$ cat src/rtl/sar_if.sv
// Search controller bus: start/window request, comparer probe/flags, status.
// master = search controller, slave = requester plus comparer side.
interface sar_if #(
  parameter int WIDTH = 8,
  parameter int CNT_W = 4
);
  logic             start;
  logic [WIDTH-1:0] win_lo;
  logic [WIDTH-1:0] win_hi;
  logic [2:0]       f_in;
  logic [WIDTH-1:0] probe;
  logic             busy;
  logic             done;
  logic             found;
  logic [WIDTH-1:0] result;
  logic [CNT_W-1:0] steps;
  logic             error;

  modport master (
    input  start, win_lo, win_hi, f_in,
    output probe, busy, done, found,
    output result, steps, error
  );

  modport slave (
    output start, win_lo, win_hi, f_in,
    input  probe, busy, done, found,
    input  result, steps, error
  );
endinterface

$ cat src/rtl/sar_search_ctrl.sv
// Binary-search initiator driving a combinational comparer (probe on b).
// Ports: clk, rst_n (sync, active low), bus (sar_if.master): start,
// win_lo/win_hi in; f_in {gt,lt,eq} in; probe/busy/done/found/result/
// steps/error out. Macro SAR_FLAG_CHECK_EN: non-one-hot flags -> error.
module sar_search_ctrl #(
  parameter int WIDTH = 8,
  parameter int CNT_W = 4
) (
  input logic   clk,
  input logic   rst_n,
  sar_if.master bus
);

  typedef enum logic [1:0] {
    IDLE,
    CALC,
    CMP,
    DONE
  } state_t;

  localparam logic [WIDTH-1:0] MAX = '1;
  localparam logic [WIDTH-1:0] ZERO = '0;

  state_t           st_q, st_d;
  logic [WIDTH-1:0] lo_q, lo_d;
  logic [WIDTH-1:0] hi_q, hi_d;
  logic [WIDTH-1:0] pr_q, pr_d;
  logic [WIDTH-1:0] res_q, res_d;
  logic             fnd_q, fnd_d;
  logic             err_q, err_d;
  logic [CNT_W-1:0] stp_q, stp_d;

  // Midpoint sum one bit wider so lo+hi never wraps.
  logic [WIDTH:0]   sum;
  assign sum = {1'b0, lo_q} + {1'b0, hi_q};

  // Flag decode reduced to exactly one active class.
  logic is_eq, is_gt, is_lt, is_err;

`ifdef SAR_FLAG_CHECK_EN
  assign is_eq  = (bus.f_in == 3'b001);
  assign is_gt  = (bus.f_in == 3'b100);
  assign is_lt  = (bus.f_in == 3'b010);
  assign is_err = ~(is_eq | is_gt | is_lt);
`else
  // eq wins, then gt; anything else (incl. 000) is lt.
  assign is_eq  = bus.f_in[0];
  assign is_gt  = ~bus.f_in[0] & bus.f_in[2];
  assign is_lt  = ~bus.f_in[0] & ~bus.f_in[2];
  assign is_err = 1'b0;
`endif

  always_ff @(posedge clk) begin
    if (!rst_n) begin
      st_q  <= IDLE;
      lo_q  <= '0;
      hi_q  <= '0;
      pr_q  <= '0;
      res_q <= '0;
      fnd_q <= 1'b0;
      err_q <= 1'b0;
      stp_q <= '0;
    end else begin
      st_q  <= st_d;
      lo_q  <= lo_d;
      hi_q  <= hi_d;
      pr_q  <= pr_d;
      res_q <= res_d;
      fnd_q <= fnd_d;
      err_q <= err_d;
      stp_q <= stp_d;
    end
  end

  always_comb begin
    st_d  = st_q;
    lo_d  = lo_q;
    hi_d  = hi_q;
    pr_d  = pr_q;
    res_d = res_q;
    fnd_d = fnd_q;
    err_d = err_q;
    stp_d = stp_q;
    unique case (st_q)
      IDLE: begin
        if (bus.start) begin
          lo_d  = bus.win_lo;
          hi_d  = bus.win_hi;
          res_d = '0;
          fnd_d = 1'b0;
          err_d = 1'b0;
          stp_d = '0;
          if (bus.win_lo > bus.win_hi)
            st_d = DONE;
          else
            st_d = CALC;
        end
      end
      CALC: begin
        pr_d = sum[WIDTH:1];
        st_d = CMP;
      end
      CMP: begin
        stp_d = stp_q + 1'b1;
        unique case (1'b1)
          is_eq: begin
            fnd_d = 1'b1;
            res_d = pr_q;
            st_d  = DONE;
          end
          is_gt: begin
            if (pr_q == MAX) begin
              st_d = DONE;
            end else begin
              lo_d = pr_q + 1'b1;
              st_d = (lo_d > hi_q) ? DONE : CALC;
            end
          end
          is_lt: begin
            if (pr_q == ZERO) begin
              st_d = DONE;
            end else begin
              hi_d = pr_q - 1'b1;
              st_d = (lo_q > hi_d) ? DONE : CALC;
            end
          end
          is_err: begin
            err_d = 1'b1;
            fnd_d = 1'b0;
            res_d = '0;
            st_d  = DONE;
          end
          default: st_d = DONE;
        endcase
      end
      DONE: st_d = IDLE;
      default: st_d = IDLE;
    endcase
  end

  assign bus.probe  = pr_q;
  assign bus.busy   = (st_q == CALC) || (st_q == CMP);
  assign bus.done   = (st_q == DONE);
  assign bus.found  = fnd_q;
  assign bus.result = res_q;
  assign bus.steps  = stp_q;
  assign bus.error  = err_q;

endmodule

$ cat src/flat_wrapper.sv
// flat-port wrapper written by rule: the top's interface ports become plain ports
module sar_search_ctrl_flat 
#(
  parameter int WIDTH = 8,
  parameter int CNT_W = 4
)
  (clk, rst_n, bus_start, bus_win_lo, bus_win_hi, bus_f_in, bus_probe, bus_busy, bus_done, bus_found, bus_result, bus_steps, bus_error);
  sar_if #(.WIDTH(WIDTH), .CNT_W(CNT_W)) bus_i ();
  input logic clk;
  input logic rst_n;
  input wire logic [$bits(bus_i.start)-1:0] bus_start;
  input wire logic [$bits(bus_i.win_lo)-1:0] bus_win_lo;
  input wire logic [$bits(bus_i.win_hi)-1:0] bus_win_hi;
  input wire logic [$bits(bus_i.f_in)-1:0] bus_f_in;
  output wire logic [$bits(bus_i.probe)-1:0] bus_probe;
  output wire logic [$bits(bus_i.busy)-1:0] bus_busy;
  output wire logic [$bits(bus_i.done)-1:0] bus_done;
  output wire logic [$bits(bus_i.found)-1:0] bus_found;
  output wire logic [$bits(bus_i.result)-1:0] bus_result;
  output wire logic [$bits(bus_i.steps)-1:0] bus_steps;
  output wire logic [$bits(bus_i.error)-1:0] bus_error;
  assign bus_i.start = bus_start;
  assign bus_i.win_lo = bus_win_lo;
  assign bus_i.win_hi = bus_win_hi;
  assign bus_i.f_in = bus_f_in;
  assign bus_probe = bus_i.probe;
  assign bus_busy = bus_i.busy;
  assign bus_done = bus_i.done;
  assign bus_found = bus_i.found;
  assign bus_result = bus_i.result;
  assign bus_steps = bus_i.steps;
  assign bus_error = bus_i.error;
  sar_search_ctrl #(.WIDTH(WIDTH), .CNT_W(CNT_W)) u_core (.clk(clk), .rst_n(rst_n), .bus(bus_i));
endmodule
$ cat config.mk
export PLATFORM = ihp-sg13g2
export DESIGN_NAME = sar_search_ctrl_flat
export DESIGN_NICKNAME = d
export VERILOG_FILES = /design/src/rtl/sar_if.sv /design/src/rtl/sar_search_ctrl.sv /design/src/flat_wrapper.sv
export SDC_FILE = /design/constraint.sdc
export NUM_CORES = 1
export LEC_CHECK = 0
export BUFFER_PORTS_ARGS = -buffer_cell sg13g2_buf_2
export CORE_MARGIN = 17
export CORE_UTILIZATION = 54
export CTS_BUF_LIST = sg13g2_buf_8
export DETAILED_ROUTE_END_ITERATION = 12
export GPL_TIMING_DRIVEN = 0
export PLACE_DENSITY = 0.83
export SYNTH_ARGS = -nofsm -noshare
export SYNTH_HDL_FRONTEND = slang
export SYNTH_SLANG_ARGS = --single-unit
$ cat constraint.sdc
create_clock -name clk -period 1.4 [get_ports clk]
set_clock_uncertainty 0.1 [all_clocks]
set_input_delay 0.14 -clock clk [delete_from_list [all_inputs] [get_ports clk]]
set_output_delay 0.14 -clock clk [all_outputs]
set_load 0.01 [all_outputs]
$ cat ihp-sg13g2_excerpts/config.mk
# Some lines of ihp-sg13g2/config.mk
# The design's config.mk overrides what is set with ?=.
export DONT_USE_CELLS += \
sg13g2_lgcp_1 \
sg13g2_sighold \
sg13g2_slgcp_1 \
sg13g2_dfrbp_2
export IO_PLACER_V ?= Metal2
export IO_PLACER_H ?= Metal3
export CORE_MARGIN ?= 17.5
export PLACE_DENSITY ?= 0.65
export MIN_ROUTING_LAYER    ?= Metal2
export MAX_ROUTING_LAYER    ?= Metal5
$ cat ihp-sg13g2_excerpts/tech.lef
# Some lines of ihp-sg13g2/lef/sg13g2_tech.lef
LAYER Metal1
  TYPE ROUTING ;
  DIRECTION HORIZONTAL ;
  PITCH 0.42 ;
  WIDTH 0.16 ;
END Metal1
LAYER Metal2
  TYPE ROUTING ;
  DIRECTION VERTICAL ;
  PITCH 0.48 ;
  WIDTH 0.20 ;
END Metal2
LAYER Metal3
  TYPE ROUTING ;
  DIRECTION HORIZONTAL ;
  PITCH 0.42 ;
  WIDTH 0.20 ;
END Metal3
LAYER Metal4
  TYPE ROUTING ;
  DIRECTION VERTICAL ;
  PITCH 0.48 ;
  WIDTH 0.20 ;
END Metal4
LAYER Metal5
  TYPE ROUTING ;
  DIRECTION HORIZONTAL ;
  PITCH 0.42 ;
  WIDTH 0.20 ;
END Metal5
# Some lines of ihp-sg13g2/lef/sg13g2_stdcell.lef
SITE CoreSite
  CLASS CORE ;
  SIZE 0.48 BY 3.78 ;
END CoreSite
$ cat ihp-sg13g2_excerpts/setRC.tcl
# Some lines of ihp-sg13g2/setRC.tcl
# Resistance in kohm and capacitance in pF, per um of wire. Final timing uses extracted values instead.
set_layer_rc -layer Metal2 -resistance 2.53519E-03 -capacitance 1.69121E-04
set_layer_rc -layer Metal3 -resistance 1.54329E-03 -capacitance 1.82832E-04
set_layer_rc -layer Metal4 -resistance 6.31424E-04 -capacitance 1.66454E-04
set_layer_rc -layer Metal5 -resistance 6.84051E-04 -capacitance 8.57431E-05
set_wire_rc -signal -resistance 2.07259E-03 -capacitance 1.73072E-04
set_wire_rc -clock -resistance 2.48603E-03 -capacitance 1.44812E-04
$ cat ihp-sg13g2_excerpts/cells.lib
/* Parts of the Liberty data used for synthesis and timing (excerpt, values as in the source).
   Cells: for some kinds of gate, the type with the most instances after synthesis of the first run.
   It also covers part of the worst setup path after layout of the first run. Some of that path's
   arcs have their delay table, with only the index points near the path's slews and loads. Where
   several tables fit an arc's edges, the slowest sets its delay; tables that set no delay on this
   path are left out. Everything else is left out. */
/* ihp-sg13g2/lib/sg13g2_stdcell_typ_1p20V_25C.lib */
library (sg13g2_stdcell_typ_1p20V_25C) {
  delay_model : table_lookup;
  capacitive_load_unit (1,pf);
  leakage_power_unit : "1pW";
  time_unit : "1ns";
  voltage_unit : "1V";
  input_threshold_pct_fall : 50;
  input_threshold_pct_rise : 50;
  nom_temperature : 25;
  nom_voltage : 1.2;
  output_threshold_pct_fall : 50;
  output_threshold_pct_rise : 50;
  slew_lower_threshold_pct_fall : 20;
  slew_lower_threshold_pct_rise : 20;
  slew_upper_threshold_pct_fall : 80;
  slew_upper_threshold_pct_rise : 80;
  operating_conditions (sg13g2_stdcell_typ_1p20V_25C) {
    process : 1;
    temperature : 25;
    voltage : 1.2;
  }
  lu_table_template (TIMING_DELAY_7x7ds1) {
    variable_1 : input_net_transition;
    variable_2 : total_output_net_capacitance;
  }
  cell (sg13g2_a21oi_1) {
    area : 9.072;
    cell_leakage_power : 114.477;
    pin (Y) {
      direction : "output";
      function : "!((A1*A2)+B1)";
      max_capacitance : 0.3;
    }
    pin (A1) {
      direction : "input";
      capacitance : 0.00301392;
      rise_capacitance : 0.00298592;
      fall_capacitance : 0.00304192;
    }
    pin (A2) {
      direction : "input";
      capacitance : 0.00304949;
      rise_capacitance : 0.00309582;
      fall_capacitance : 0.00300316;
    }
    pin (B1) {
      direction : "input";
      capacitance : 0.00287829;
      rise_capacitance : 0.0029488;
      fall_capacitance : 0.00280779;
    }
  }
  cell (sg13g2_a22oi_1) {
    area : 10.8486;
    pin (Y) {
      direction : "output";
      function : "!((A1*A2)+(B1*B2))";
      max_capacitance : 0.3;
      timing () {
        related_pin : "B1";
        timing_sense : negative_unate;
        timing_type : combinational;
        when : "(A1 * !A2)";
        cell_fall (TIMING_DELAY_7x7ds1) {
          index_1 ("0.0966, 0.174, 0.3294");
          index_2 ("0.001, 0.0234");
          values ( \
            "0.0650739, 0.169775", \
            "0.0807496, 0.201356", \
            "0.101953, 0.253105" \
          );
        }
      }
    }
    pin (A1) {
      direction : "input";
      capacitance : 0.00310361;
      rise_capacitance : 0.00308057;
      fall_capacitance : 0.00312665;
    }
    pin (A2) {
      direction : "input";
      capacitance : 0.00309569;
      rise_capacitance : 0.00314706;
      fall_capacitance : 0.00304433;
    }
    pin (B1) {
      direction : "input";
      capacitance : 0.00303787;
      rise_capacitance : 0.00317505;
      fall_capacitance : 0.0029007;
    }
    pin (B2) {
      direction : "input";
      capacitance : 0.00301539;
      rise_capacitance : 0.00307879;
      fall_capacitance : 0.002952;
    }
  }
  cell (sg13g2_buf_1) {
    area : 7.2576;
    pin (X) {
      direction : "output";
      function : "A";
      max_capacitance : 0.3;
      timing () {
        related_pin : "A";
        timing_sense : positive_unate;
        timing_type : combinational;
        cell_rise (TIMING_DELAY_7x7ds1) {
          index_1 ("0.0186, 0.0966");
          index_2 ("0.001, 0.0234, 0.039");
          values ( \
            "0.0497009, 0.115315, 0.158891", \
            "0.0829743, 0.149228, 0.192875" \
          );
        }
      }
    }
    pin (A) {
      direction : "input";
      capacitance : 0.00226339;
      rise_capacitance : 0.00229273;
      fall_capacitance : 0.00223405;
    }
  }
  cell (sg13g2_dfrbpq_1) {
    area : 48.9888;
    cell_leakage_power : 510.516;
    pin (Q) {
      direction : "output";
      function : "IQ";
      max_capacitance : 0.3;
    }
    pin (CLK) {
      direction : "input";
      capacitance : 0.00276968;
      rise_capacitance : 0.00296935;
      fall_capacitance : 0.00253673;
    }
    pin (D) {
      direction : "input";
      capacitance : 0.00141962;
      rise_capacitance : 0.00140953;
      fall_capacitance : 0.00142972;
    }
    pin (RESET_B) {
      direction : "input";
      capacitance : 0.00508666;
      rise_capacitance : 0.00509659;
      fall_capacitance : 0.00507838;
    }
    ff (IQ,IQN) {
      clear : "RESET_B'";
      clocked_on : "CLK";
      next_state : "D";
    }
  }
  cell (sg13g2_dfrbpq_2) {
    area : 50.8032;
    pin (Q) {
      direction : "output";
      function : "IQ";
      max_capacitance : 0.6;
      timing () {
        related_pin : "CLK";
        timing_sense : non_unate;
        timing_type : rising_edge;
        cell_rise (TIMING_DELAY_7x7ds1) {
          index_1 ("0.0186, 0.0966, 0.174");
          index_2 ("0.001, 0.0468, 0.078");
          values ( \
            "0.167479, 0.239245, 0.282804", \
            "0.205028, 0.276785, 0.320311", \
            "0.230715, 0.302456, 0.345941" \
          );
        }
      }
    }
    pin (CLK) {
      direction : "input";
      capacitance : 0.00277906;
      rise_capacitance : 0.00297907;
      fall_capacitance : 0.00254571;
    }
    pin (D) {
      direction : "input";
      capacitance : 0.00142328;
      rise_capacitance : 0.00141333;
      fall_capacitance : 0.00143324;
    }
    pin (RESET_B) {
      direction : "input";
      capacitance : 0.00513072;
      rise_capacitance : 0.00514108;
      fall_capacitance : 0.00512209;
    }
    ff (IQ,IQN) {
      clear : "RESET_B'";
      clocked_on : "CLK";
      next_state : "D";
    }
  }
  cell (sg13g2_nand2_1) {
    area : 7.2576;
    cell_leakage_power : 81.2456;
    pin (Y) {
      direction : "output";
      function : "!(A*B)";
      max_capacitance : 0.3;
    }
    pin (A) {
      direction : "input";
      capacitance : 0.00288593;
      rise_capacitance : 0.00292764;
      fall_capacitance : 0.00284422;
    }
    pin (B) {
      direction : "input";
      capacitance : 0.00297812;
      rise_capacitance : 0.00309603;
      fall_capacitance : 0.0028602;
    }
  }
  cell (sg13g2_nand3_1) {
    area : 9.072;
    pin (Y) {
      direction : "output";
      function : "!(A*B*C)";
      max_capacitance : 0.3;
      timing () {
        related_pin : "C";
        timing_sense : negative_unate;
        timing_type : combinational;
        cell_fall (TIMING_DELAY_7x7ds1) {
          index_1 ("0.0186, 0.0966");
          index_2 ("0.001, 0.0234, 0.039");
          values ( \
            "0.0571511, 0.192513, 0.285443", \
            "0.0828929, 0.223763, 0.317191" \
          );
        }
      }
    }
    pin (A) {
      direction : "input";
      capacitance : 0.00287977;
      rise_capacitance : 0.00291574;
      fall_capacitance : 0.0028438;
    }
    pin (B) {
      direction : "input";
      capacitance : 0.00300949;
      rise_capacitance : 0.00311491;
      fall_capacitance : 0.00290407;
    }
    pin (C) {
      direction : "input";
      capacitance : 0.00297917;
      rise_capacitance : 0.00310025;
      fall_capacitance : 0.00285809;
    }
  }
  cell (sg13g2_nor2_1) {
    area : 7.2576;
    cell_leakage_power : 82.9235;
    pin (Y) {
      direction : "output";
      function : "!(A+B)";
      max_capacitance : 0.3;
    }
    pin (A) {
      direction : "input";
      capacitance : 0.00304068;
      rise_capacitance : 0.00301218;
      fall_capacitance : 0.00306918;
    }
    pin (B) {
      direction : "input";
      capacitance : 0.00291906;
      rise_capacitance : 0.00299277;
      fall_capacitance : 0.00284534;
    }
  }
  cell (sg13g2_o21ai_1) {
    area : 9.072;
    cell_leakage_power : 126.64;
    pin (Y) {
      direction : "output";
      function : "!((A1+A2)*B1)";
      max_capacitance : 0.3;
      timing () {
        related_pin : "B1";
        timing_sense : negative_unate;
        timing_type : combinational;
        when : "(!A1 * A2)";
        cell_rise (TIMING_DELAY_7x7ds1) {
          index_1 ("0.0186, 0.0966");
          index_2 ("0.001, 0.0234");
          values ( \
            "0.0262113, 0.103863", \
            "0.049992, 0.147256" \
          );
        }
      }
    }
    pin (A1) {
      direction : "input";
      capacitance : 0.00337155;
      rise_capacitance : 0.00346418;
      fall_capacitance : 0.00327892;
    }
    pin (A2) {
      direction : "input";
      capacitance : 0.0033406;
      rise_capacitance : 0.00352754;
      fall_capacitance : 0.00315366;
    }
    pin (B1) {
      direction : "input";
      capacitance : 0.00320963;
      rise_capacitance : 0.00329962;
      fall_capacitance : 0.00311964;
    }
  }
  cell (sg13g2_xnor2_1) {
    area : 14.5152;
    pin (Y) {
      direction : "output";
      function : "!(A^B)";
      max_capacitance : 0.3;
      timing () {
        related_pin : "A";
        timing_sense : non_unate;
        timing_type : combinational;
        cell_rise (TIMING_DELAY_7x7ds1) {
          index_1 ("0.0966, 0.174");
          index_2 ("0.001, 0.0234");
          values ( \
            "0.0819378, 0.218583", \
            "0.0990472, 0.246367" \
          );
        }
      }
    }
    pin (A) {
      direction : "input";
      capacitance : 0.00562179;
      rise_capacitance : 0.00565498;
      fall_capacitance : 0.0055886;
    }
    pin (B) {
      direction : "input";
      capacitance : 0.00508831;
      rise_capacitance : 0.00510961;
      fall_capacitance : 0.00506701;
    }
  }
}
The excerpt's cells in the synthesized netlist of the first run.
Cells by type: nor2_1 (number 43, total area 312.1 um^2); nand2_1 (number 40, total area 290.3 um^2); dfrbpq_1 (number 39, total area 1910.6 um^2); a21oi_1 (number 39, total area 353.8 um^2); o21ai_1 (number 37, total area 335.7 um^2); buf_1 (number 34, total area 246.8 um^2); xnor2_1 (number 20, total area 290.3 um^2); a22oi_1 (number 19, total area 206.1 um^2); nand3_1 (number 7, total area 63.5 um^2); types not in the excerpt (28) (number 148, total area 1584.0 um^2); all cells (number 426, total area 5593.1 um^2).

Slew, load and delay along the final worst setup path of the first run. Loads are pin plus wire capacitance. Wire resistance can move a delay away from a plain table lookup.

Kind: flip-flop to flip-flop. Clock arrival at the launching flip-flop: 0.1732 ns.

Arc by arc: dfrbpq_2 (pins CLK to Q, transitions rise to rise, wire delay to the input 0.0000 ns, input transition 0.0297 ns, fanout 5, load capacitance 0.0315 pF, cell delay 0.2204 ns); buf_8 (pins A to X, transitions rise to rise, wire delay to the input 0.0003 ns, input transition 0.0747 ns, fanout 2, load capacitance 0.0247 pF, cell delay 0.0924 ns); buf_16 (pins A to X, transitions rise to rise, wire delay to the input 0.0003 ns, input transition 0.0277 ns, fanout 4, load capacitance 0.0219 pF, cell delay 0.0645 ns); buf_1 (pins A to X, transitions rise to rise, wire delay to the input 0.0002 ns, input transition 0.0198 ns, fanout 3, load capacitance 0.0154 pF, cell delay 0.0923 ns); nand3_1 (pins C to Y, transitions rise to fall, wire delay to the input 0.0003 ns, input transition 0.0705 ns, fanout 2, load capacitance 0.0148 pF, cell delay 0.1595 ns); xnor2_1 (pins A to Y, transitions fall to rise, wire delay to the input 0.0002 ns, input transition 0.1429 ns, fanout 2, load capacitance 0.0095 pF, cell delay 0.1466 ns); a22oi_1 (pins B1 to Y, transitions rise to fall, wire delay to the input 0.0001 ns, input transition 0.1136 ns, fanout 1, load capacitance 0.0064 pF, cell delay 0.0943 ns); o21ai_1 (pins B1 to Y, transitions fall to rise, wire delay to the input 0.0001 ns, input transition 0.0729 ns, fanout 1, load capacitance 0.0110 pF, cell delay 0.0833 ns); nand3_1 (pins B to Y, transitions rise to fall, wire delay to the input 0.0002 ns, input transition 0.1400 ns, fanout 1, load capacitance 0.0111 pF, cell delay 0.1575 ns); a21oi_2 (pins A2 to Y, transitions fall to rise, wire delay to the input 0.0002 ns, input transition 0.1280 ns, fanout 1, load capacitance 0.0106 pF, cell delay 0.1154 ns); a21o_1 (pins A1 to X, transitions rise to rise, wire delay to the input 0.0002 ns, input transition 0.0780 ns, fanout 1, load capacitance 0.0038 pF, cell delay 0.1170 ns).

Data arrival time: 1.5184 ns. Data required time: 1.3566 ns. Setup slack: -0.1618 ns.

==> metrics, run 1 <==
status=finished with violations; failing checks=setup timing; Placer Congestion=0.492; Setup crit end kind=flip-flop; H-Tree Depth=3; final hold violation count=0; global route overflow=0; Tot Pwr=4.20 mW; share of the synthesized area in the top cell type=0.342; max-slew violations=0; crit path DAT=1.52 ns; DIE AREA=18400 um^2; worst hold slack=approximately 0.13 ns; Metal3 wire length=slightly above 6000 um; port buffer count=42; synth-to-layout area growth=32.5%; initial antenna violation count=0; minimum period implied by the final worst setup slack=between 1.5 and 2 ns; R2R cell count=10; max_cap viols=0; post-synthesis register bit count=39; drt total wl=between 10000 and 15000 um; worst rel slew slack=0.881; first-pass GRT wire length=~22000 um; diodes inserted=0; cell taking the most area after synthesis=dfrbpq_1; slowest stage delay, CP=about 0.22 ns; achievable frequency=about 0.64 GHz; Tot GR Track Use=0.107; Critical R2R Launch=u_core.bus.probe[2]$_SDFFE_PN0P_; Critical Path Fanout Max=5; WP data required=roughly 1.4 ns; Seq/Total Area, Yosys=0.342; Slowest-stage cell, CP=dfrbpq_2; post-route cell area=around 7400 um^2; Worst R2R Setup Slack=-0.16 ns; drt first pass iters=4; most frequent cell after synthesis=nor2_1; Clock Tree Root=buf_8; core area=9950 um^2; Metal2 WL=7230 um; WL/cell=between 20 and 30 um; Top cell by count, worst path=nand3_1; Metal4 usage=0.00741; vias=3653; P_leak=~220 nW; num ports=46; Final ANT Viol Nets=0; setup slack at placement=-0.567 ns; Metal3 Use GR=0.160; final HPWL from detailed placement=10100 um; Placed Cells=about 530; total CTS buffers=9; Area contributors post-synth=dfrbpq_1, a21oi_1, o21ai_1, nor2_1, nand2_1; initial drt markers=394; Clock Path Buffers=2; GRT Metal2 Usage=0.277; CTS Sinks=39; CTS tree=built; Starting Density=0.562; Tapcells=0; total number of yosys warnings=1; Skew-Pair Late Insertion Delay=between 0.15 and 0.2 ns; crit path launch type=flip-flop; Placed Area=roughly 6400 um^2; Netlist Area Pre-Place=about 5600 um^2; worst setup margin=-0.162 ns; RSZ-0062 raised after global routing=yes; Post-Syn Area per Cell=around 13 um^2; RR Endpoint=u_core.st_q[1]$_SDFFE_PN0P_; Worst Max-Slew Pin Slew=about 0.30 ns; WS Path Type=reg -> reg; Worst Min Path Start=rst_n; Setup Viol. Count Final=19; Metal4 Wirelength=about 1500 um; gr busiest metal=Metal2; vias in the first global route=approximately 3300; power per cell area=567 nW/um^2; part of the cycle the worst path needs=1.12; Primary FF master, synth=dfrbpq_1; synth unique cells=37; Tightest Hold Check Type=in -> reg; Filler cells=428; clk slew on worst S/H paths=~0.030 ns; Row Count=26; hold path endpoint=u_core.lo_q[1]$_SDFFE_PN0P_; max-fanout violation count=0; Synth top cells by count=nor2_1, nand2_1, a21oi_1, dfrbpq_1, o21ai_1; hold depth=2; Post-CTS Hold Buffers=0; fraction of layout cells with a size suffix above 1=0.243; worst-path cell chain=buf_8 > buf_16 > buf_1 > nand3_1 > xnor2_1 > a22oi_1 > o21ai_1 > nand3_1 > a21oi_2 > a21o_1; nets@finish=594; final cell count without fillers=~580; Remaining DRCs=0; Synth Instances=between 400 and 500; Die Width=between 100 and 150 um; Via density=approximately 6.4; Die Y=between 100 and 150 um; pin count of the biggest net entering global routing=9; VDD IR-drop max=4.54 mV
[state kept, by name, summed over array words and instances (netlist names)]
name	flops
u_core.bus.probe	8
u_core.hi_q	8
u_core.lo_q	8
u_core.st_q	2
u_core.bus.found	1
u_core.bus.steps	4
u_core.bus.result	8
[cells in the final DEF, fill, tap and decap left out, types with 21 or more instances in the layout]
cell type and count:
dfrbpq_1 24, inv_1 24, buf_2 51, o21ai_1 37, tiehi 39, buf_1 60
buf_8 26, nor2_1 42, nand2b_1 21, a21oi_1 32, nand2_1 32
[worst max-delay path: cells and delay by family (launching register included)]
kind / cells / cell delay (ns)
flops: 1 / 0.22
compound gates: 4 / 0.41
xor+xnor: 1 / 0.15
simple gates: 2 / 0.32
buf+inv: 3 / 0.24
[stage by stage]
| stage | TNS (ns) | utilization |
|---|---|---|
| after floorplan | 0 | - |
| after global placement | -2.54 | 0.630 |
| after detailed placement | -7.60 | 0.648 |
| after CTS | -0.412 | 0.724 |
| after global routing | -3.64 | 0.745 |
| final | -2.06 | 0.745 |
[power by group]
| part | switching [mW] | total, mW | internal (mW) |
|---|---|---|---|
| sequential | 0.0972 | 1.79 | 1.69 |
| combinational | 0.835 | 1.60 | 0.768 |
| clock | 0.330 | 0.813 | 0.483 |
[logic make-up after synthesis]
logic type / Yosys count / share of synthesized area
other: 2 / 0.00260
buffers and inverters: 60 / 0.0827
muxes: 4 / 0.0130
DFF: 39 / 0.342
AOI/OAI and AO/OA: 120 / 0.222
xor gates and xnor gates: 24 / 0.0623
and+or+nand+nor: 177 / 0.276
[worst max-delay path by stage]
| stage | depth (start not counted) | endpoint | start |
|---|---|---|---|
| 4_1_cts | 9 | u_core.st_q[1]$_SDFFE_PN0P_ | u_core.bus.probe[2]$_SDFFE_PN0P_ |
| 5_1_grt | 10 | u_core.lo_q[7]$_SDFFE_PN0P_ | u_core.bus.probe[3]$_SDFFE_PN0P_ |
| 3_3_place_gp | 9 | u_core.hi_q[4]$_SDFFE_PN0P_ | u_core.bus.probe[3]$_SDFFE_PN0P_ |
| 3_5_place_dp | 12 | u_core.hi_q[5]$_SDFFE_PN0P_ | u_core.bus.probe[4]$_SDFFE_PN0P_ |
| 6_report | 10 | u_core.st_q[1]$_SDFFE_PN0P_ | u_core.bus.probe[2]$_SDFFE_PN0P_ |
| 2_1_floorplan | 9 | u_core.hi_q[4]$_SDFFE_PN0P_ | u_core.bus.probe[3]$_SDFFE_PN0P_ |
[layout make-up]
type	instances	area, um^2	area share
timing repair buffer	109	1210	0.163
clock buffer	9	212	0.0286
clock inverter	5	27.2	0.00367
buffer	27	328	0.0443
inverter	21	118	0.0159
multi-input combinational	325	3290	0.444
sequential	39	1940	0.261
tie	40	290	0.0392
[layer usage]
layer	up-vias	part of all wire
Metal4	15	0.099
Metal3	282	0.41
Metal1	1731	-
Metal2	1625	0.48
Metal5	-	0.0050
[repair_timing]
item | CTS | global route
setup endpoints to repair | 23 | 23
hold endpoints to repair | 0 | 0
setup buffers | 28 | 14
gates resized for setup | 64 | 25
pin swaps | 18 | 19
Power figures use the tool's default switching activity.
==> run 2: changes to the inputs <==
--- a/config.mk
+++ b/config.mk
@@ -6,12 +6,13 @@
 export NUM_CORES = 1
 export LEC_CHECK = 0
 export BUFFER_PORTS_ARGS = -buffer_cell sg13g2_buf_2
+export CORE_ASPECT_RATIO = 0.6
 export CORE_MARGIN = 17
-export CORE_UTILIZATION = 54
+export CORE_UTILIZATION = 65
 export CTS_BUF_LIST = sg13g2_buf_8
 export DETAILED_ROUTE_END_ITERATION = 12
 export GPL_TIMING_DRIVEN = 0
-export PLACE_DENSITY = 0.83
+export PLACE_DENSITY = 0.93
 export SYNTH_ARGS = -nofsm -noshare
 export SYNTH_HDL_FRONTEND = slang
 export SYNTH_SLANG_ARGS = --single-unit
==> constraint.sdc (replaced) <==
create_clock -name clk -period 1.8 [get_ports clk]
set_clock_uncertainty 0.1 [all_clocks]
set_input_delay 0.18 -clock clk [delete_from_list [all_inputs] [get_ports clk]]
set_output_delay 0.18 -clock clk [all_outputs]
set_load 0.01 [all_outputs]
==> run 2 against run 1 <==
The run now ends clean. Die area shrank 12%. Critical path depth grew 2. Wire length decreased by 2.1%. Count of clock-buffer cells in the layout unchanged. Worst hold slack improved by 0.023 ns. Sequential share of layout area grew 2.1 points. Via count is 1.2% lower. First-iteration DRC count up 27%. Setup slack better by 0.20 ns. Utilization grew 9.2 points. Sequential power decreased by 25%. Cell area decreased by 8.6%. Critical path type unchanged.
==> metrics, run 2 (synthesis results as in run 1) <==
status=finished clean; Tot GR Track Use=0.122 (+0.0147); final cell count without fillers=552 (-4.0%); total CTS buffers=9 (unchanged); P_leak=127 nW (-43%); Row Count=18 (-31%); gr busiest metal=Metal2; WL/cell=26.5 um (+2.0%); nets@finish=575 (-3.2%); Setup crit end kind=flip-flop; H-Tree Depth=3 (unchanged); core area=8100 um^2 (-19%); VDD IR-drop max=10.5 mV (+130%); crit path DAT=1.68 ns (+0.16 ns); fraction of layout cells with a size suffix above 1=0.159 (-0.0841); Worst Max-Slew Pin Slew=0.267 ns (-0.0303 ns); Critical R2R Launch=u_core.bus.probe[6]$_SDFFE_PN0P_; pin count of the biggest net entering global routing=9 (unchanged); WS Path Type=reg -> reg; diodes inserted=0 (unchanged); DIE AREA=16300 um^2 (-12%); final HPWL from detailed placement=11400 um (+12%); max-fanout violation count=0 (unchanged); Tapcells=0 (unchanged); Metal4 usage=0.00617 (-0.00125); Remaining DRCs=0 (unchanged); part of the cycle the worst path needs=0.981 (-0.135); RR Endpoint=u_core.lo_q[6]$_SDFFE_PN0P_; most frequent cells in the layout=buf_1, buf_2, nor2_1; Metal3 Use GR=0.193 (+0.0326); CTS Sinks=39 (unchanged); synth-to-layout area growth=21.1%; Via density=6.54 (+2.9%); Critical Path Fanout Max=8 (+3); power per cell area=443 nW/um^2 (-22%); clk slew on worst S/H paths=0.03 ns (about the same); Tightest Hold Check Type=in -> reg; Worst R2R Setup Slack=0.03 ns (+0.20 ns); global route overflow=0 (unchanged); max-slew violations=0 (unchanged); drt total wl=14700 um (-2.1%); GRT Metal2 Usage=0.298 (+0.0211); initial drt markers=501 (+27%); port buffer count=42 (unchanged); Worst Min Path Start=rst_n; vias=3609 (-1.2%); WP data required=1.72 ns (+0.36 ns); Die Y=106 um (-22%); worst setup margin=0.0346 ns (+0.196 ns); CTS tree=built; Placer Congestion=0.491 (-0.10%); Setup Viol. Count Final=0 (-19); worst rel slew slack=0.894 (+0.0121); setup slack at placement=-0.0913 ns (+0.476 ns); achievable frequency=0.566 GHz (-12%); hold path endpoint=u_core.lo_q[1]$_SDFFE_PN0P_; crit path launch type=flip-flop; drt first pass iters=5 (+1); Clock Path Buffers=2 (unchanged); final hold violation count=0 (unchanged); max_cap viols=0 (unchanged); Final ANT Viol Nets=0 (unchanged); Skew-Pair Late Insertion Delay=0.18 ns (about the same); hold depth=2 (unchanged); Post-CTS Hold Buffers=0 (unchanged); commonest non-fill, non-tap cell in the layout=buf_1; first-pass GRT wire length=22200 um (+1.4%); Die Width=154 um (+13%); Clock Tree Root=buf_8; minimum period implied by the final worst setup slack=1.77 ns (+0.204 ns); vias in the first global route=3375 (+3.0%); Placed Cells=531 (unchanged); Starting Density=0.691 (+0.129); initial antenna violation count=0 (unchanged); R2R cell count=12 (+2); num ports=46 (unchanged)
## run 2: worst max-delay path: stages, from the launching register on
cell	delay, ns
dfrbpq_1	0.18
buf_1	0.10
buf_4	0.13
inv_1	0.06
nor3_2	0.15
nand2_1	0.10
and2_1	0.09
o21ai_1	0.11
buf_4	0.15
buf_8	0.08
buf_2	0.12
nand2_1	0.08
a21oi_1	0.14
## run 2: metrics by stage
stage / area (um^2) / util / TNS [ns] / total power [mW] / hold WS (ns)
floorplan: 5870 / - / 0 / 2.02 / 0.204
CTS: 6680 / 0.825 / 0 / 2.94 / 0.147
global placement: 6250 / 0.772 / 0 / 2.22 / 0.193
global route: 6770 / 0.836 / -0.0645 / 3.13 / 0.159
finish: 6770 / 0.836 / 0 / 3.00 / 0.158
detailed placement: 6430 / 0.794 / -0.412 / 2.32 / 0.201
## run 2: how the worst max path moves through the flow
stage | start | end | slack (ns) | depth (start not counted)
2_1_floorplan | u_core.bus.probe[0]$_SDFFE_PN0P_ | u_core.st_q[1]$_SDFFE_PN0P_ | 0.31 | 8
3_3_place_gp | u_core.bus.probe[0]$_SDFFE_PN0P_ | u_core.st_q[1]$_SDFFE_PN0P_ | 0.14 | 8
3_5_place_dp | u_core.bus.probe[4]$_SDFFE_PN0P_ | u_core.hi_q[4]$_SDFFE_PN0P_ | -0.09 | 12
4_1_cts | u_core.bus.probe[6]$_SDFFE_PN0P_ | u_core.lo_q[6]$_SDFFE_PN0P_ | 0.006 | 12
5_1_grt | u_core.bus.probe[6]$_SDFFE_PN0P_ | u_core.lo_q[6]$_SDFFE_PN0P_ | -0.05 | 12
6_report | u_core.bus.probe[6]$_SDFFE_PN0P_ | u_core.lo_q[6]$_SDFFE_PN0P_ | 0.03 | 12
## run 2: layer usage
layer,wire (um),up-vias,part of all wire
Metal5,245,-,0.017
Metal3,6590,303,0.45
Metal4,1520,29,0.10
Metal2,6300,1596,0.43
Metal1,-,1681,-
## run 2: where the power goes
| part | internal, mW | switching [mW] |
|---|---|---|
| clock network | 0.368 | 0.236 |
| registers | 1.30 | 0.0419 |
| logic | 0.422 | 0.632 |
| total | 2.09 | 0.910 |
## run 2: final cells by class
class / count / area [um^2]
multi-input combinational: 325 / 3220
sequential: 39 / 1910
fill: 321 / 1320
timing repair buffer: 78 / 666
buffer: 39 / 354
tie: 40 / 290
clock buffer: 9 / 212
inverter: 21 / 118
clock inverter: 1 / 5.44
## run 2: repair_timing
item,in CTS,in global routing
gates cloned,0,0
pin swaps,2,5
gates resized for setup,5,9
endpoints found under the setup margin,13,15
setup buffers,2,9
endpoints found under the hold margin,0,0
==> run 3: changes to the inputs <==
--- a/config.mk
+++ b/config.mk
@@ -5,12 +5,12 @@
 export SDC_FILE = /design/constraint.sdc
 export NUM_CORES = 1
 export LEC_CHECK = 0
-export BUFFER_PORTS_ARGS = -buffer_cell sg13g2_buf_2
 export CORE_ASPECT_RATIO = 0.6
 export CORE_MARGIN = 17
-export CORE_UTILIZATION = 65
+export CORE_UTILIZATION = 70
 export CTS_BUF_LIST = sg13g2_buf_8
 export DETAILED_ROUTE_END_ITERATION = 12
+export DONT_BUFFER_PORTS = 1
 export GPL_TIMING_DRIVEN = 0
 export PLACE_DENSITY = 0.93
 export SYNTH_ARGS = -nofsm -noshare
==> constraint.sdc (replaced) <==
create_clock -name clk -period 2.2 [get_ports clk]
set_clock_uncertainty 0.1 [all_clocks]
set_input_delay 0.22 -clock clk [delete_from_list [all_inputs] [get_ports clk]]
set_output_delay 0.22 -clock clk [all_outputs]
set_load 0.01 [all_outputs]
==> run 3 against run 2 <==
Cell area is 7.5% lower. First-iteration DRC count is 8.8% lower. Worst hold slack better by 0.00057 ns. Die area is 5.2% lower. Power is 21% lower. Sequential power is 17% lower. Final cell count is 9.6% lower. Critical path type unchanged. Count of clock-buffer cells in the layout stayed put. Combinational power is 26% lower. Wire length is 6.7% lower. Register-to-register slack better by 0.18 ns. Maximum frequency is 11% lower.
==> metrics, run 3 (synthesis results as in run 1) <==
status=finished clean; power per cell area=380 nW/um^2 (-14%); diodes inserted=0 (unchanged); Finished Core Util=0.850 (+0.0139); Seq pwr share=0.464 (+0.016); crit path launch type=flip-flop; nets@finish=522 (-9.2%); VDD IR-drop max=4.91 mV (-53%); switching pwr=0.716 mW (-21%); final hold violation count=0 (unchanged); Worst Max-Slew Pin Slew=0.332 ns (+0.0651 ns); achievable frequency=0.504 GHz (-11%); Critical Path Fanout Max=8 (unchanged); total CTS buffers=9 (unchanged); Tightest Hold Check Type=in -> reg; Setup Viol. Count Final=0 (unchanged); crit path DAT=1.93 ns (+0.25 ns); WP data required=2.14 ns (+0.42 ns); initial drt markers=457 (-8.8%); pin count of the biggest net entering global routing=9 (unchanged); core area=7370 um^2 (-9.0%); final HPWL from detailed placement=10900 um (-4.2%); synth-to-layout area growth=12.1%; Gate power share=0.327 (-0.024); WL/cell=27.4 um (+3.2%); Post-CTS Hold Buffers=0 (unchanged); Placer Congestion=0.526 (+7.0%); Resized Gates After CTS=0 (-5); Tot GR Track Use=0.125 (+0.00245); drt total wl=13700 um (-6.7%); first-pass GRT wire length=21600 um (-2.4%); Starting Density=0.759 (+0.0682); commonest non-fill, non-tap cell in the layout=buf_1; Worst R2R Setup Slack=0.22 ns (+0.18 ns); Remaining DRCs=0 (unchanged); register area=1910 um^2 (about the same); slowest stage delay, CP=0.26 ns (+0.08 ns); Slowest-stage cell, CP=nand4_1; Final ANT Viol Nets=0 (unchanged); initial antenna violation count=0 (unchanged); Clock power frac=0.209 (+0.008); Tapcells=0 (unchanged); Filler cells=294 (-8.4%); Via density=6.66 (+1.8%); CTS tree=built; RSZ-0062 raised after global routing=no; CTS Sinks=39 (unchanged); Setup crit end kind=flip-flop; fraction of layout cells with a size suffix above 1=0.0681 (-0.0913); internal power=1.67 mW (-20%); max_cap viols=0 (unchanged); Tot Pwr=2.38 mW (-21%); Clock Tree Root=buf_8; port buffer count=0 (-100%); Metal2 WL=5720 um (-9.2%); Clock Path Buffers=2 (unchanged); vias in the first global route=3233 (-4.2%); num ports=46 (unchanged); most frequent cells in the layout=buf_1, nor2_1, nand2_1; Top cell by count, worst path=buf_1; drt first pass iters=5 (unchanged); vias=3322 (-8.0%); Row Count=17 (-1); Metal3 wire length=6470 um (-1.9%); worst-path cell chain=buf_1 > buf_1 > inv_1 > nand4_1 > nor2_2 > nor2b_1 > o21ai_1 > buf_4 > buf_16 > buf_1 > nand2b_1 > a21oi_2; switch share=0.301 (-0.00247); part of the cycle the worst path needs=0.901 (-0.0793); WS Path Type=reg -> reg; H-Tree Depth=3 (unchanged); minimum period implied by the final worst setup slack=1.98 ns (+0.218 ns); DIE AREA=15400 um^2 (-5.2%); max-slew violations=0 (unchanged); Die Width=149 um (-2.8%); Metal4 Wirelength=1310 um (-14%); Setup Buffers After CTS=0 (-2); Skew-Pair Late Insertion Delay=0.17 ns (about the same); Die Y=103 um (-2.5%); global route overflow=0 (unchanged); worst rel slew slack=0.868 (-0.0260); max-fanout violation count=0 (unchanged); clk slew on worst S/H paths=0.03 ns (about the same); area of the multi-input gates=3210 um^2 (-0.34%); Fin Setup TNS=0 ns (unchanged); P_leak=106 nW (-16%)
==> run 3: cell count changes in the layout (fill, tap and decap cells not counted) <==
cell	previous run	this run
nor3_2	3	2
dfrbpq_2	1	0
buf_2	48	2
nand2_1	39	40
nand2_2	9	8
buf_4	4	1
nor3_1	10	11
inv_1	20	22
inv_2	2	0
dfrbpq_1	38	39
buf_1	63	59
==> run 3: layer usage <==
metal / vias to the layer above / global-route usage / part of all wire
Metal1: 1570 / - / -
Metal2: 1462 / 0.282 / 0.42
Metal3: 260 / 0.215 / 0.47
Metal4: 30 / 0.00739 / 0.096
Metal5: - / 0 / 0.013
==> run 3: power by group through the flow <==
stage	Combinational, mW	Sequential [mW]	Clock [mW]
CTS	0.750	1.11	0.501
global placement	0.676	1.11	0
global route	0.841	1.11	0.531
floorplan	0.555	1.10	0
detailed placement	0.740	1.11	0
finish	0.778	1.11	0.499
==> run 3: path summary, 6_finish.rpt <==
check	start	endpoint	depth (start not counted)
max	u_core.bus.probe[4]$_SDFFE_PN0P_	u_core.hi_q[4]$_SDFFE_PN0P_	12
min	bus_win_hi[7]	u_core.hi_q[7]$_SDFFE_PN0P_	4
max reg2reg	u_core.bus.probe[4]$_SDFFE_PN0P_	u_core.hi_q[4]$_SDFFE_PN0P_	12
min reg2reg	u_core.bus.result[4]$_SDFFE_PN0P_	u_core.bus.result[4]$_SDFFE_PN0P_	2
==> run 3: layout make-up <==
type                            count  share of cell area
Multi-Input combinational cell    325               0.511
Sequential cell                    39               0.305
Buffer                             39              0.0556
Tie cell                           40              0.0463
Clock buffer                        9              0.0339
Timing Repair Buffer               25              0.0289
Inverter                           21              0.0182
Clock inverter                      1            0.000868
==> run 3: per-stage QoR <==
step                setup slack, ns  hold slack, ns  cell area (um^2)  instances
detailed placement            0.291           0.236              6050        489
CTS                           0.260           0.150              6270        499
global route                 0.0994           0.160              6270        499
floorplan                     0.708           0.204              5870        464
global placement              0.497           0.229              5870        464
finish                        0.217           0.159              6270        499
==> run 3: critical path: cells and delay by family (launching register included) <==
kind                   cells  cell delay, ns
and+or+nand+nor            4            0.55
DFF                        1            0.22
AOI/OAI and AO/OA          2            0.15
buffers and inverters      6            0.85
